### src/rtl/multicycle_pkg.sv
// Shared definitions for the multi-cycle sequencer: state encoding, opcodes,
// ALU operation / operand-B encodings and the packed control word.
// Build option: ILLEGAL_TRAP_EN selects trap-on-unknown-opcode behaviour.
package multicycle_pkg;

  typedef enum logic [3:0] {
    S_IDLE   = 4'd0,
    S_FETCH  = 4'd1,
    S_DECODE = 4'd2,
    S_EX_R   = 4'd3,
    S_EX_I   = 4'd4,
    S_ADDR   = 4'd5,
    S_MEM_RD = 4'd6,
    S_MEM_WR = 4'd7,
    S_WB_ALU = 4'd8,
    S_WB_MEM = 4'd9,
    S_BRANCH = 4'd10,
    S_TRAP   = 4'd11
  } state_e;

  localparam logic [6:0] OP_R   = 7'b0110011;
  localparam logic [6:0] OP_I   = 7'b0010011;
  localparam logic [6:0] OP_LD  = 7'b0000011;
  localparam logic [6:0] OP_SD  = 7'b0100011;
  localparam logic [6:0] OP_BEQ = 7'b1100011;

  localparam logic [1:0] ALU_ADD = 2'b00;
  localparam logic [1:0] ALU_SUB = 2'b01;
  localparam logic [1:0] ALU_RFN = 2'b10;
  localparam logic [1:0] ALU_IFN = 2'b11;

  localparam logic [1:0] SRCB_RS2  = 2'b00;
  localparam logic [1:0] SRCB_FOUR = 2'b01;
  localparam logic [1:0] SRCB_IMM  = 2'b10;

`ifdef ILLEGAL_TRAP_EN
  localparam bit TRAP_EN = 1'b1;
`else
  localparam bit TRAP_EN = 1'b0;
`endif

  // All datapath controls produced by the sequencer in one word.
  typedef struct packed {
    logic       pc_write;
    logic       pc_write_cond;
    logic       pc_source;
    logic       i_or_d;
    logic       mem_read;
    logic       mem_write;
    logic       ir_write;
    logic       mem_to_reg;
    logic       reg_write;
    logic       alu_src_a;
    logic [1:0] alu_src_b;
    logic [1:0] alu_op;
    logic       retire;
  } ctrl_t;

  function automatic logic op_is_legal(input logic [6:0] op);
    return (op == OP_R) || (op == OP_I) || (op == OP_LD) ||
           (op == OP_SD) || (op == OP_BEQ);
  endfunction

endpackage

### src/rtl/multicycle_control_if.sv
// Control bus between the sequencer (master) and the datapath (slave).
interface multicycle_control_if;
  logic [6:0] instr_op_i;
  logic       mem_ready_i;
  logic       PCWrite_o;
  logic       PCWriteCond_o;
  logic       PCSource_o;
  logic       IorD_o;
  logic       MemRead_o;
  logic       MemWrite_o;
  logic       IRWrite_o;
  logic       MemtoReg_o;
  logic       RegWrite_o;
  logic       ALUSrcA_o;
  logic [1:0] ALUSrcB_o;
  logic [1:0] ALU_op_o;
  logic       retire_o;
  logic [3:0] state_o;

  modport master (
    input  instr_op_i, mem_ready_i,
    output PCWrite_o, PCWriteCond_o, PCSource_o, IorD_o, MemRead_o,
           MemWrite_o, IRWrite_o, MemtoReg_o, RegWrite_o, ALUSrcA_o,
           ALUSrcB_o, ALU_op_o, retire_o, state_o
  );

  modport slave (
    output instr_op_i, mem_ready_i,
    input  PCWrite_o, PCWriteCond_o, PCSource_o, IorD_o, MemRead_o,
           MemWrite_o, IRWrite_o, MemtoReg_o, RegWrite_o, ALUSrcA_o,
           ALUSrcB_o, ALU_op_o, retire_o, state_o
  );
endinterface

### src/rtl/multicycle_ctrl_decode.sv
// Combinational map from current state (plus memory ready and the
// illegal-opcode flag) to the datapath control word.
module multicycle_ctrl_decode
  import multicycle_pkg::*;
(
  input  state_e state_i,
  input  logic   mem_ready_i,
  input  logic   illegal_i,
  output ctrl_t  ctrl_o
);

  // Every control defaults to 0; each state raises only what it needs.
  always_comb begin
    ctrl_o = '0;
    case (state_i)
      S_FETCH: begin
        ctrl_o.mem_read  = 1'b1;
        ctrl_o.alu_src_b = SRCB_FOUR;
        ctrl_o.alu_op    = ALU_ADD;
        // IR and PC only load on the cycle the instruction word arrives.
        ctrl_o.ir_write  = mem_ready_i;
        ctrl_o.pc_write  = mem_ready_i;
      end
      S_DECODE: begin
        ctrl_o.alu_src_b = SRCB_IMM;
        ctrl_o.alu_op    = ALU_ADD;
        // Without trapping, an unknown opcode retires here as a NOP.
        ctrl_o.retire    = illegal_i & ~TRAP_EN;
      end
      S_EX_R: begin
        ctrl_o.alu_src_a = 1'b1;
        ctrl_o.alu_src_b = SRCB_RS2;
        ctrl_o.alu_op    = ALU_RFN;
      end
      S_EX_I: begin
        ctrl_o.alu_src_a = 1'b1;
        ctrl_o.alu_src_b = SRCB_IMM;
        ctrl_o.alu_op    = ALU_IFN;
      end
      S_ADDR: begin
        ctrl_o.alu_src_a = 1'b1;
        ctrl_o.alu_src_b = SRCB_IMM;
        ctrl_o.alu_op    = ALU_ADD;
      end
      S_MEM_RD: begin
        ctrl_o.mem_read = 1'b1;
        ctrl_o.i_or_d   = 1'b1;
      end
      S_MEM_WR: begin
        ctrl_o.mem_write = 1'b1;
        ctrl_o.i_or_d    = 1'b1;
        ctrl_o.retire    = mem_ready_i;
      end
      S_WB_ALU: begin
        ctrl_o.reg_write = 1'b1;
        ctrl_o.retire    = 1'b1;
      end
      S_WB_MEM: begin
        ctrl_o.reg_write  = 1'b1;
        ctrl_o.mem_to_reg = 1'b1;
        ctrl_o.retire     = 1'b1;
      end
      S_BRANCH: begin
        ctrl_o.alu_src_a     = 1'b1;
        ctrl_o.alu_src_b     = SRCB_RS2;
        ctrl_o.alu_op        = ALU_SUB;
        ctrl_o.pc_write_cond = 1'b1;
        ctrl_o.pc_source     = 1'b1;
        ctrl_o.retire        = 1'b1;
      end
      default: ctrl_o = '0;  // IDLE and TRAP drive nothing
    endcase
  end

endmodule

### src/rtl/multicycle_control.sv
// Multi-cycle sequencer top: state register and next-state logic; controls
// come from multicycle_ctrl_decode. Outputs are a pure function of the state
// register (gated by mem_ready_i where a request completes), so the async
// reset removes any pending memory request immediately.
// Build option: ILLEGAL_TRAP_EN -- unknown opcodes park the FSM in TRAP.
module multicycle_control
  import multicycle_pkg::*;
(
  input logic                 clk_i,
  input logic                 rst_n,
  multicycle_control_if.master bus
);

  state_e state_q;
  ctrl_t  ctrl;
  logic   illegal;

  assign illegal = ~op_is_legal(bus.instr_op_i);

  // FSM state register with next-state selection.
  always_ff @(posedge clk_i or negedge rst_n) begin
    if (!rst_n) begin
      state_q <= S_IDLE;
    end else begin
      case (state_q)
        S_IDLE:   state_q <= S_FETCH;
        S_FETCH:  if (bus.mem_ready_i) state_q <= S_DECODE;
        S_DECODE: begin
          case (bus.instr_op_i)
            OP_R:         state_q <= S_EX_R;
            OP_I:         state_q <= S_EX_I;
            OP_LD, OP_SD: state_q <= S_ADDR;
            OP_BEQ:       state_q <= S_BRANCH;
`ifdef ILLEGAL_TRAP_EN
            default:      state_q <= S_TRAP;
`else
            default:      state_q <= S_FETCH;
`endif
          endcase
        end
        S_EX_R:   state_q <= S_WB_ALU;
        S_EX_I:   state_q <= S_WB_ALU;
        // Opcode is held stable, so it still tells ld from sd here.
        S_ADDR:   state_q <= (bus.instr_op_i == OP_LD) ? S_MEM_RD : S_MEM_WR;
        S_MEM_RD: if (bus.mem_ready_i) state_q <= S_WB_MEM;
        S_MEM_WR: if (bus.mem_ready_i) state_q <= S_FETCH;
        S_WB_ALU: state_q <= S_FETCH;
        S_WB_MEM: state_q <= S_FETCH;
        S_BRANCH: state_q <= S_FETCH;
`ifdef ILLEGAL_TRAP_EN
        S_TRAP:   state_q <= S_TRAP;
`else
        S_TRAP:   state_q <= S_IDLE;
`endif
        default:  state_q <= S_IDLE;
      endcase
    end
  end

  multicycle_ctrl_decode u_decode (
    .state_i     (state_q),
    .mem_ready_i (bus.mem_ready_i),
    .illegal_i   (illegal),
    .ctrl_o      (ctrl)
  );

  assign bus.PCWrite_o     = ctrl.pc_write;
  assign bus.PCWriteCond_o = ctrl.pc_write_cond;
  assign bus.PCSource_o    = ctrl.pc_source;
  assign bus.IorD_o        = ctrl.i_or_d;
  assign bus.MemRead_o     = ctrl.mem_read;
  assign bus.MemWrite_o    = ctrl.mem_write;
  assign bus.IRWrite_o     = ctrl.ir_write;
  assign bus.MemtoReg_o    = ctrl.mem_to_reg;
  assign bus.RegWrite_o    = ctrl.reg_write;
  assign bus.ALUSrcA_o     = ctrl.alu_src_a;
  assign bus.ALUSrcB_o     = ctrl.alu_src_b;
  assign bus.ALU_op_o      = ctrl.alu_op;
  assign bus.retire_o      = ctrl.retire;
  assign bus.state_o       = state_q;

endmodule

### src/flat_wrapper.sv
// flat-port wrapper written by rule: the top's interface ports become plain ports
module multicycle_control_flat import multicycle_pkg::*;
  (clk_i, rst_n, bus_instr_op_i, bus_mem_ready_i, bus_PCWrite_o, bus_PCWriteCond_o, bus_PCSource_o, bus_IorD_o, bus_MemRead_o, bus_MemWrite_o, bus_IRWrite_o, bus_MemtoReg_o, bus_RegWrite_o, bus_ALUSrcA_o, bus_ALUSrcB_o, bus_ALU_op_o, bus_retire_o, bus_state_o);
  multicycle_control_if bus_i ();
  input logic clk_i;
  input logic rst_n;
  input wire logic [$bits(bus_i.instr_op_i)-1:0] bus_instr_op_i;
  input wire logic [$bits(bus_i.mem_ready_i)-1:0] bus_mem_ready_i;
  output wire logic [$bits(bus_i.PCWrite_o)-1:0] bus_PCWrite_o;
  output wire logic [$bits(bus_i.PCWriteCond_o)-1:0] bus_PCWriteCond_o;
  output wire logic [$bits(bus_i.PCSource_o)-1:0] bus_PCSource_o;
  output wire logic [$bits(bus_i.IorD_o)-1:0] bus_IorD_o;
  output wire logic [$bits(bus_i.MemRead_o)-1:0] bus_MemRead_o;
  output wire logic [$bits(bus_i.MemWrite_o)-1:0] bus_MemWrite_o;
  output wire logic [$bits(bus_i.IRWrite_o)-1:0] bus_IRWrite_o;
  output wire logic [$bits(bus_i.MemtoReg_o)-1:0] bus_MemtoReg_o;
  output wire logic [$bits(bus_i.RegWrite_o)-1:0] bus_RegWrite_o;
  output wire logic [$bits(bus_i.ALUSrcA_o)-1:0] bus_ALUSrcA_o;
  output wire logic [$bits(bus_i.ALUSrcB_o)-1:0] bus_ALUSrcB_o;
  output wire logic [$bits(bus_i.ALU_op_o)-1:0] bus_ALU_op_o;
  output wire logic [$bits(bus_i.retire_o)-1:0] bus_retire_o;
  output wire logic [$bits(bus_i.state_o)-1:0] bus_state_o;
  assign bus_i.instr_op_i = bus_instr_op_i;
  assign bus_i.mem_ready_i = bus_mem_ready_i;
  assign bus_PCWrite_o = bus_i.PCWrite_o;
  assign bus_PCWriteCond_o = bus_i.PCWriteCond_o;
  assign bus_PCSource_o = bus_i.PCSource_o;
  assign bus_IorD_o = bus_i.IorD_o;
  assign bus_MemRead_o = bus_i.MemRead_o;
  assign bus_MemWrite_o = bus_i.MemWrite_o;
  assign bus_IRWrite_o = bus_i.IRWrite_o;
  assign bus_MemtoReg_o = bus_i.MemtoReg_o;
  assign bus_RegWrite_o = bus_i.RegWrite_o;
  assign bus_ALUSrcA_o = bus_i.ALUSrcA_o;
  assign bus_ALUSrcB_o = bus_i.ALUSrcB_o;
  assign bus_ALU_op_o = bus_i.ALU_op_o;
  assign bus_retire_o = bus_i.retire_o;
  assign bus_state_o = bus_i.state_o;
  multicycle_control u_core (.clk_i(clk_i), .rst_n(rst_n), .bus(bus_i));
endmodule
### config.mk
export PLATFORM = ihp-sg13g2
export DESIGN_NAME = multicycle_control_flat
export DESIGN_NICKNAME = d
export VERILOG_FILES = /design/src/rtl/multicycle_pkg.sv /design/src/rtl/multicycle_control_if.sv /design/src/rtl/multicycle_ctrl_decode.sv /design/src/rtl/multicycle_control.sv /design/src/flat_wrapper.sv
export SDC_FILE = /design/constraint.sdc
export NUM_CORES = 1
export LEC_CHECK = 0
export ABC_AREA = 1
export BUFFER_PORTS_ARGS = -buffer_cell sg13g2_buf_2
export CORE_AREA = 25 25 88 91
export CTS_CLUSTER_SIZE = 5
export DETAILED_ROUTE_END_ITERATION = 10
export DIE_AREA = 0 0 113 116
export SYNTH_ARGS = -nofsm -noshare
export SYNTH_HDL_FRONTEND = slang
export SYNTH_HIERARCHICAL = 1
export SYNTH_SLANG_ARGS = --single-unit
### constraint.sdc
create_clock -name clk_i -period 1.05 [get_ports clk_i]
set_input_delay 0.105 -clock clk_i [delete_from_list [all_inputs] [get_ports clk_i]]
set_output_delay 0.105 -clock clk_i [all_outputs]
set_load 0.02 [all_outputs]
# Word level (Yosys, flattened, before mapping)
# Index checks and enable logic that the tools add are counted.
[classes] n_addsub=0 mul=0 n_div=0 order_cmp=0 n_eq_ne=18 shifts=0 n_mux=16 n_bitwise=1 n_reduce_logical=15
[op_table] operator="one-hot mux 4 bit (7 select lines)" count=1
[op_table] operator="one-hot mux 4 bit (5 select lines)" count=1
[op_table] operator="equality test 4 x 3 -> 1 bit, second input constant" count=4
[op_table] operator="one-hot mux 4 bit (4 select lines)" count=1
[op_table] operator="equality test 7 x 6 -> 1 bit, second input constant" count=2
[op_table] operator="equality test 4 bit, second input constant" count=3
[op_table] operator="2-to-1 mux 4 bit" count=3
[op_table] operator="OR reduction 2 bit" count=6
[op_table] operator="equality test 4 x 2 -> 1 bit, second input constant" count=2
[op_table] operator="2-to-1 mux 1 bit" count=8
[op_table] operator="OR reduction 4 bit" count=2
[op_table] operator="equality test 7 x 2 -> 1 bit, second input constant" count=1
[op_table] operator="equality test 7 x 5 -> 1 bit, second input constant" count=1
[op_table] operator="equality test 7 bit, second input constant" count=1
[op_table] operator="!= test 2 bit, second input constant" count=3
[op_table] operator="equality test 4 x 1 -> 1 bit, second input constant" count=1
[op_table] operator="zero test 4 bit" count=1
[op_table] operator="logical OR 1 bit" count=4
[op_table] operator="one-hot mux 1 bit (3 select lines)" count=1
[op_table] operator="AND reduction 3 bit" count=1
[op_table] operator="OR reduction 3 bit" count=1
[op_table] operator="2-to-1 mux 2 bit" count=1
[op_table] operator="inverter 1 bit" count=1
[word_totals] regBits=4 latchBits=0 ram_bits=0 romBits=0 out_inout_bits=19 elab_cells=51 n_memories=0

# Longest topological paths before layout
# Gate-level depths: netlist of run 1.
[logic_depth] ltp_word=7 ltp_mapped=8 depth_no_buf=8

# By module
# The synthesis of run 1 kept the hierarchy.
[modules_own_cells] mod="multicycle_control" n_inst=1 cells_each=59 area_each_um2=660.4
[modules_own_cells] mod="multicycle_ctrl_decode" n_inst=1 cells_each=37 area_each_um2=313.9

# Worst setup path before layout of run 1
# Ideal clock, no wire load.
[synth_timing] kind="register to output" start="register u_core.state_q[2] (netlist: u_core/bus.state_o[2])" end="output bus_PCWrite_o" arrival_ns=0.890 required_time_ns=0.945 slack_ns=0.055 path_stages_with_launch=6 path_cell_list="dfrbpq_1 nor2_2 nand2_2 nor2_2 and2_1 buf_1"
[synth_between] elab_chain_cells=2
[synth_lines] item="start: declaration" line="multicycle_control.sv:14" rtl="state_e state_q;"
[synth_lines] item="start signal: assignment" line="multicycle_control.sv:44" rtl="S_ADDR: state_q <= (bus.instr_op_i == OP_LD) ? S_MEM_RD : S_MEM_WR;"
[synth_lines] item="equality test 4 x 1 -> 1 bit"
[synth_lines] item="2-to-1 mux 1 bit"
[synth_lines] item="end: declaration" line="flat_wrapper.sv:9" rtl="output wire logic [$bits(bus_i.PCWrite_o)-1:0] bus_PCWrite_o;"
# No other way between the ends.

# Final worst setup path of run 1
[layout_timing] start="register u_core.state_q[0] (netlist: u_core/bus.state_o[0])" end="output bus_ALUSrcA_o"
[layout_between] elab_chain_cells=3 word_cells_on_any_way=6 classes_between="eq/ne (4); mux (1); reduce/logical (1)"
[layout_lines] item="equality test 4 x 2 -> 1 bit (tied with other cells)" line="multicycle_ctrl_decode.sv:15" rtl="case (state_i)"
[layout_lines] item="OR reduction 4 bit (no source line) (*)"
[layout_lines] item="2-to-1 mux 1 bit (*)" line="multicycle_ctrl_decode.sv:15"
[layout_lines] item="end: declaration" line="flat_wrapper.sv:18" rtl="output wire logic [$bits(bus_i.ALUSrcA_o)-1:0] bus_ALUSrcA_o;"
# Every way passes the cells marked *; elsewhere a longest branch is shown, timed or not.

==> metrics, run 1 <==
Clock transition at path regs=0.03 ns; Min-Delay Path Class=input port to async pin; detailed-route via count=about 630; largest cells by area after synthesis=dfrbpq_1 20%, nand2_1 13%, inv_1 7.3%, nor2_1 6.7%, nor2_2 6.7%; Sum Neg Setup Slack=0 ns; Post-DRT Antenna Nets=0; Sequential cell area=198 µm²; io pins=29; Starting Density=about 24%; static leakage=173 nW; ys flop type=dfrbpq_1; Fin. Hold Viols=0; filler instances=298; Critical Path RT=0.94 ns; MaxCap Viol Count=0; reg2reg path depth=7; # setup viols final=0; routed length on Metal2=approximately 1300 µm; CTS Buf Count=3; Largest register FFs=4; crit share post-route=91.6%; Mapped Cells=96; Peak supply drop=5.83 mV; die height=116 µm; Yosys warnings=5; Post-Route WL=2420 µm; CP Class=flop to output port; Post-CTS Hold Buffers=0; placeable core region=approximately 4000 µm²; antenna diode count=0; postcts setup bufs=0; router iterations before antenna repair=4; CTS tree=done; total nets after synthesis=approximately 110; Seq cells post-synth=4; pins over their fanout limit=0; internal reg-to-reg setup slack=0.11 ns; fin nets=between 100 and 150; FMAX=1040 MHz; routability cong.=around 0.54; Clock Skew=just under 0.0005 ns; Metal4 wire len=10 µm; die area=between 10,000 and 15,000 µm²; pin count of the biggest net entering global routing=9; Period minus WS final=between 0.9 and 1 ns; critical path arrival=approximately 0.86 ns; Critical R2R Launch=u_core/bus.state_o[3]; vias in the first global route=659; Worst Tran Pin Value=0.184 ns; H-tree levels=1; Clk Latency, worst-skew pair=0.13 ns; RSZ-0062 raised after global routing=no; Finished Cell Area=approximately 1300 µm²; drt initial violations=32; Yosys cell types=19; IO Port Bufs=28; cell taking the most area after synthesis=dfrbpq_1; worst rel slew slack=92.7%; Mapped Area=a little under 1000 µm²; post_cts resized=0; Post-DP HPWL=~2200 µm; Startpoint Class=flop; Worst Path Max Fanout=8; placed instance area=about 1200 µm²; sequential fraction of the synthesis area=just over 20%; CP Capture Type=output port; area of the multi-input gates=between 600 and 700 µm²; share of cells above drive strength 1=approximately two fifths; Die Span X=~110 µm; gr usage total=around 2.6%; total congestion overflow=0; routed wl Metal3=approximately 1100 µm; top layer in use=Metal4; commonest non-fill, non-tap cell in the layout=buf_2; Cell Rows=17; DRC Markers=0; Yosys top cell area share=roughly 20%; wire per inst=roughly 19 µm; clock root cell=buf_2; Final Slew Violations=0; most frequent cells in the layout=31 x buf_2, 18 x nand2_1, 13 x inv_1; CTS sink count=4; initial antenna violation count=0; RR Endpoint=u_core/bus.state_o[2]; CTS Buffer Depth=2; status=complete, no violations; first-pass GRT wire length=~3900 µm; Area Overhead vs Synth=31.5%; Vias/cell=4.95; Power Dens Cells=1140 nW/µm²; Well Taps=0; mean post-synth cell area=between 10 and 15 µm²
==> area by class of cell <==
type / instances / share of cell area [%]
sequential: 4 / 15.4
multi-input combinational: 70 / 49.3
timing repair buffer: 31 / 22.8
clock buffer: 3 / 2.12
inverter: 20 / 10.3
==> where the power goes <==
group          internal, mW  switching, mW
sequential            0.307         0.0737
clock                0.0555         0.0308
combinational         0.404          0.595
==> Yosys cell counts, types with 4 or more instances <==
cell / instances
nand2_1: 18
inv_1: 13
nor2_1: 9
nor2_2: 6
nor3_1: 6
a21oi_1: 5
nand2_2: 5
dfrbpq_1: 4
inv_2: 4
nand3_1: 4
nor2b_1: 4
==> through the flow <==
stage	hold slack, ns	power, mW	instances	setup WS (ns)	util, %
3_5_place_dp	0.302	1.37	125	0.104	30.9
4_1_cts	0.169	1.46	128	0.0397	31.5
5_1_grt	0.169	1.60	128	0.00387	31.9
2_1_floorplan	0.202	1.02	96	0.0546	-
3_3_place_gp	0.301	1.36	125	0.0984	30.9
6_report	0.169	1.47	128	0.0886	31.9
==> how the worst max path moves through the flow <==
stage                             to  cells past startpoint                   from  slack [ns]
2_1_floorplan          bus_PCWrite_o                      5  u_core/bus.state_o[2]        0.05
3_3_place_gp   u_core/bus.state_o[2]                      7  u_core/bus.state_o[3]         0.1
3_5_place_dp   u_core/bus.state_o[2]                      7  u_core/bus.state_o[3]        0.10
4_1_cts                bus_ALUSrcA_o                      7  u_core/bus.state_o[0]        0.04
5_1_grt              bus_ALU_op_o[0]                      7  u_core/bus.state_o[3]       0.004
6_report               bus_ALUSrcA_o                      7  u_core/bus.state_o[0]        0.09
==> critical path, cell delays in order (launching register included) <==
cell and delay [ns]:
dfrbpq_1 0.22, buf_8 0.11, nand2_2 0.06, inv_1 0.05
nand2_1 0.07, nor2b_1 0.09, nand2_1 0.04, buf_2 0.10
==> routing by layer <==
metal,vias up,global-route usage [%]
Metal5,-,0
Metal3,2,4.12
Metal1,367,-
Metal2,264,6.47
Metal4,0,0
==> cells by family after synthesis <==
logic type / share of synthesized area, %
AOI/OAI and AO/OA: 7.45
buffers and inverters: 15.1
DFF: 20.1
and+or+nand+nor: 57.4
No activity file was read; power rests on OpenSTA's default activity.
==> inputs of run 2 (changes only) <==
SYNTH_HIERARCHICAL = default   (was 1)
==> run 2 against run 1 <==
Sequential power is 5% higher. Core utilization decreased by 2.0 points. Cell area down 6.4%. Critical path type unchanged.
==> metrics, run 2 <==
Post-DP HPWL=2210 µm; share of cells above drive strength 1=between 40 and 50%; Clk Latency, worst-skew pair=about 0.14 ns; Worst Tran Pin Value=0.197 ns; Well Taps=0; Clock Skew=about 0.0006 ns; Fin. Hold Viols=0; Largest register FFs=4; cell with the most instances after synthesis=nor2_1; commonest non-fill, non-tap cell in the layout=buf_2; Yosys top cell area share=23.1%; Startpoint Class=flop; top cells by count, synth=16 x nor2_1, 15 x inv_1, 14 x nand2_1; Finished Core Util=between 20 and 30%; CP Class=flop to output port; detailed-route via count=between 600 and 700; total congestion overflow=0; Peak supply drop=around 4.2 mV; Cell Rows=17; CTS tree=done; Worst Path Max Fanout=6; CTS sink count=4; ys flop type=dfrbpq_1; Finished Cell Area=about 1200 µm²; Post-Route WL=~2600 µm; H-tree levels=1; die area=13,100 µm²; most frequent cells in the layout=32 x buf_2, 14 x inv_1, 14 x nand2_1; # setup viols final=0; Die Span X=around 110 µm; placed instance area=~1100 µm²; antenna diode count=0; cell taking the most area after synthesis=dfrbpq_1; router iterations before antenna repair=4; Post-DRT Antenna Nets=0; pin count of the biggest net entering global routing=8; Post-CTS Hold Buffers=0; CP Capture Type=output port; Seq cells post-synth=4; DRC Markers=0; IO Port Bufs=28; initial antenna violation count=0; Min-Delay Path Class=input port to async pin; Area Overhead vs Synth=41.2%; Period minus WS final=around 0.98 ns; io pins=29; die height=about 120 µm; Critical Path RT=~0.94 ns; MaxCap Viol Count=0; CTS Buf Count=3; routability cong.=between 0.5 and 0.6; FMAX=1020 MHz; Mapped Area=849 µm²; Final Slew Violations=0; total nets after synthesis=95; fin nets=between 100 and 150; reg2reg path depth=6; wire per inst=21.6 µm; placeable core region=about 4000 µm²; RSZ-0062 raised after global routing=yes; largest cells by area after synthesis=dfrbpq_1 23%, nor2_1 14%, nand2_1 12%, inv_1 9.6%, nand3_1 6.4%; Power Dens Cells=between 1000 and 1500 nW/µm²; vias in the first global route=around 580; clock root cell=buf_2; static leakage=~180 nW; CTS Buffer Depth=2; Vias/cell=slightly above 5; critical path arrival=a little under 0.9 ns; first-pass GRT wire length=slightly below 4000 µm; post-route non-filler standard cell count=121; drt initial violations=between 40 and 50; Clock transition at path regs=approximately 0.03 ns; mean post-synth cell area=approximately 10 µm²; placed cells=113; Mapped Cells=85; sequential fraction of the synthesis area=a little under a quarter; Yosys cell types=20; Starting Density=between 20% and 30%; pins over their fanout limit=0; gr usage total=roughly 2.8%; Yosys warnings=1; status=complete, no violations; crit share post-route=93.5%; worst rel slew slack=92.2%
## run 2: worst paths after layout
kind | startpoint | to | slack (ns)
setup / recovery | u_core.bus.state_o[3] | bus_ALUSrcA_o | 0.07
hold / removal | rst_n | u_core.bus.state_o[3] | 0.16
setup reg to reg | u_core.bus.state_o[3] | u_core.bus.state_o[1] | 0.11
hold reg to reg | u_core.bus.state_o[2] | u_core.bus.state_o[2] | 0.38
max in group asynchronous | rst_n | u_core.bus.state_o[0] | 0.87
min in group clk_i | bus_instr_op_i[5] | u_core.bus.state_o[1] | 0.20
## run 2: per-layer routing
metal	part of all wire [%]	routed length [µm]	vias to the layer above	track usage (%)
Metal1	-	-	336	-
Metal2	65	1700	272	9.11
Metal3	29	745	21	2.72
Metal4	6.4	168	0	0
Metal5	0	0	-	0
## run 2: power by group
group / switching, mW / total (mW) / internal (mW)
sequential: 0.0777 / 0.399 / 0.321
combinational: 0.594 / 0.971 / 0.377
clock: 0.0390 / 0.0948 / 0.0557
total: 0.711 / 1.46 / 0.754
## run 2: timing repair
item                       CTS  global route
setup buffers                1             4
pin swaps                    1             3
setup endpoints to repair    4            11
gates resized for setup      3             8
## run 2: per-stage QoR
stage	TNS [ns]	hold slack, ns	setup WS (ns)	power (mW)
after floorplan	0	0.202	0.0536	0.943
after global placement	0	0.305	0.0643	1.28
after detailed placement	0	0.304	0.0618	1.29
after CTS	0	0.163	0.0120	1.41
after global routing	-0.0254	0.157	-0.0181	1.60
final	0	0.161	0.0683	1.46
## run 2: final cells by class
type | count | area, µm²
fillers | 297 | 2810
multi-input cells | 60 | 546
repair buffers | 35 | 307
flip-flops and latches | 4 | 203
inverters | 19 | 116
clock buffers | 3 | 27.2
## run 2: critical path, cell delays in order (launching register included)
cell	delay [ns]
dfrbpq_2	0.21
nor2_2	0.08
buf_1	0.09
inv_1	0.03
o21ai_1	0.11
inv_1	0.06
nand3b_1	0.05
buf_2	0.10
## run 2: cells by family (layout without fill, tap and decap cells)
logic type | after synthesis | count (layout) | share of synthesized area [%]
AND/OR/NAND/NOR | 50 | 50 | 50.6
buffers and inverters | 21 | 57 | 15.2
AO/OA/AOI/OAI | 10 | 10 | 11.1
flip-flops | 4 | 4 | 23.1
==> inputs of run 3 (changes only) <==
PLACE_DENSITY_LB_ADDON = 0.3   (was default)
==> run 3 against run 2 <==
Via count shrank 8.6%. First-iteration DRC count fell by 33%. Global-route usage shrank 0.16 points. Critical path type unchanged. Largest cell class unchanged. Largest power group unchanged. Highest routed layer unchanged.
==> metrics, run 3 (same netlist as run 2, synthesis figures left out) <==
filler instances=about 300; placeable core region=4010 µm²; die height=around 120 µm; clock root cell=buf_2; IO Port Bufs=28; Power Dens Cells=~1200 nW/µm²; MaxCap Viol Count=0; detailed-route via count=approximately 580; Well Taps=0; Clock transition at path regs=~0.030 ns; FMAX=between 900 and 1000 MHz; pin count of the biggest net entering global routing=8; Post-DRT Antenna Nets=0; Die Span X=113 µm; CP Capture Type=output port; Finished Core Util=between 20% and 30%; antenna diode count=0; Worst Tran Pin Value=about 0.18 ns; CTS tree=done; io pins=29; CP Class=flop to output port; RR Endpoint=u_core.bus.state_o[1]; Critical R2R Launch=u_core.bus.state_o[2]; Pwr Total=1.43 mW; RSZ-0062 raised after global routing=yes; gr usage total=approximately 2.6%; total congestion overflow=0; Post-CTS Hold Buffers=0; routability cong.=~0.52; Starting Density=21.2%; placed instance area=1110 µm²; Clock Skew=0.00165 ns; Finished Cell Area=approximately 1200 µm²; Post-Route WL=~2500 µm; Period minus WS final=1.01 ns; # setup viols final=0; CTS Buf Count=3; Fin. Hold Viols=0; Largest register FFs=4; initial antenna violation count=0; commonest non-fill, non-tap cell in the layout=buf_2; Vias/cell=roughly 4.8; Sequential cell area=roughly 200 µm²; post-route non-filler standard cell count=120; worst rel slew slack=slightly above 90%; Area Overhead vs Synth=39.7%; critical path arrival=about 0.90 ns; drt initial violations=30; Clk Latency, worst-skew pair=between 0.1 and 0.15 ns; placed cells=between 100 and 150; Startpoint Class=flop; share of cells above drive strength 1=a little over two fifths; Critical Path RT=0.94 ns; Cell Rows=17; CTS sink count=4; CTS Buffer Depth=2; internal reg-to-reg setup slack=roughly 0.1 ns; DRC Markers=0; Worst Path Max Fanout=6; pins over their fanout limit=0; router iterations before antenna repair=4; crit share post-route=a little over nine tenths; reg2reg path depth=6; vias in the first global route=roughly 620; Min-Delay Path Class=input port to async pin; area of the multi-input gates=around 540 µm²; Peak supply drop=roughly 6.6 mV; first-pass GRT wire length=3810 µm; Worst Setup SP=u_core.bus.state_o[3]; status=complete, no violations; most frequent cells in the layout=32 x buf_2, 15 x inv_1, 14 x nand2_1; wire per inst=20.8 µm; Post-DP HPWL=between 2000 and 2500 µm; static leakage=approximately 180 nW; fin nets=132; die area=roughly 13,000 µm²; WHS=around 0.16 ns; Final Slew Violations=0; H-tree levels=1
## run 3: cell types whose count changed in the layout (fill, tap and decap cells not counted)
| cell | before | now |
|---|---|---|
| nor2_1 | 12 | 13 |
| inv_2 | 4 | 3 |
| nor2_2 | 5 | 4 |
| buf_1 | 6 | 5 |
| inv_1 | 14 | 15 |
## run 3: power by group
| group | switching [mW] | internal [mW] |
|---|---|---|
| sequential | 0.0629 | 0.321 |
| clock | 0.0351 | 0.0556 |
| combinational | 0.591 | 0.362 |
| total | 0.689 | 0.739 |
## run 3: per-layer routing
metal,global-route usage (%),up-vias,routed length [µm],share of wire [%]
Metal4,0,0,2,0.080
Metal3,3.98,2,1060,42
Metal1,-,334,-,-
Metal2,6.79,239,1430,57
Metal5,0,-,0,0
## run 3: cell type report
type	count	share of cell area, %
inverters	19	9.63
multi-input cells	60	45.7
flip-flops and latches	4	17.1
clock buffers	3	2.29
repair buffers	34	25.2
## run 3: critical path: stages (launching register included)
cell      delay (ns)
dfrbpq_2        0.20
buf_1           0.08
nor2_2          0.08
inv_1           0.08
nor2_1          0.10
a21o_1          0.12
buf_2           0.10
## run 3: worst max-delay path by stage
stage	endpoint	slack [ns]	depth (start not counted)
floorplan	u_core.bus.state_o[3]	0.05	6
global placement	bus_retire_o	0.05	5
detailed placement	u_core.bus.state_o[3]	0.05	5
CTS	bus_retire_o	0.005	5
global route	bus_ALUSrcB_o[1]	-0.01	5
finish	bus_retire_o	0.04	6
## run 3: what timing repair did
action	4_1_cts	5_1_grt
resized for setup	4	4
setup endpoints to repair	5	9
setup buffers	1	2
pin swaps	1	4
## run 3: metrics by stage
stage          setup WS [ns]  setup TNS [ns]
5_1_grt              -0.0119         -0.0309
3_3_place_gp          0.0509               0
4_1_cts              0.00511               0
2_1_floorplan         0.0536               0
3_5_place_dp          0.0471               0
6_report              0.0404               0
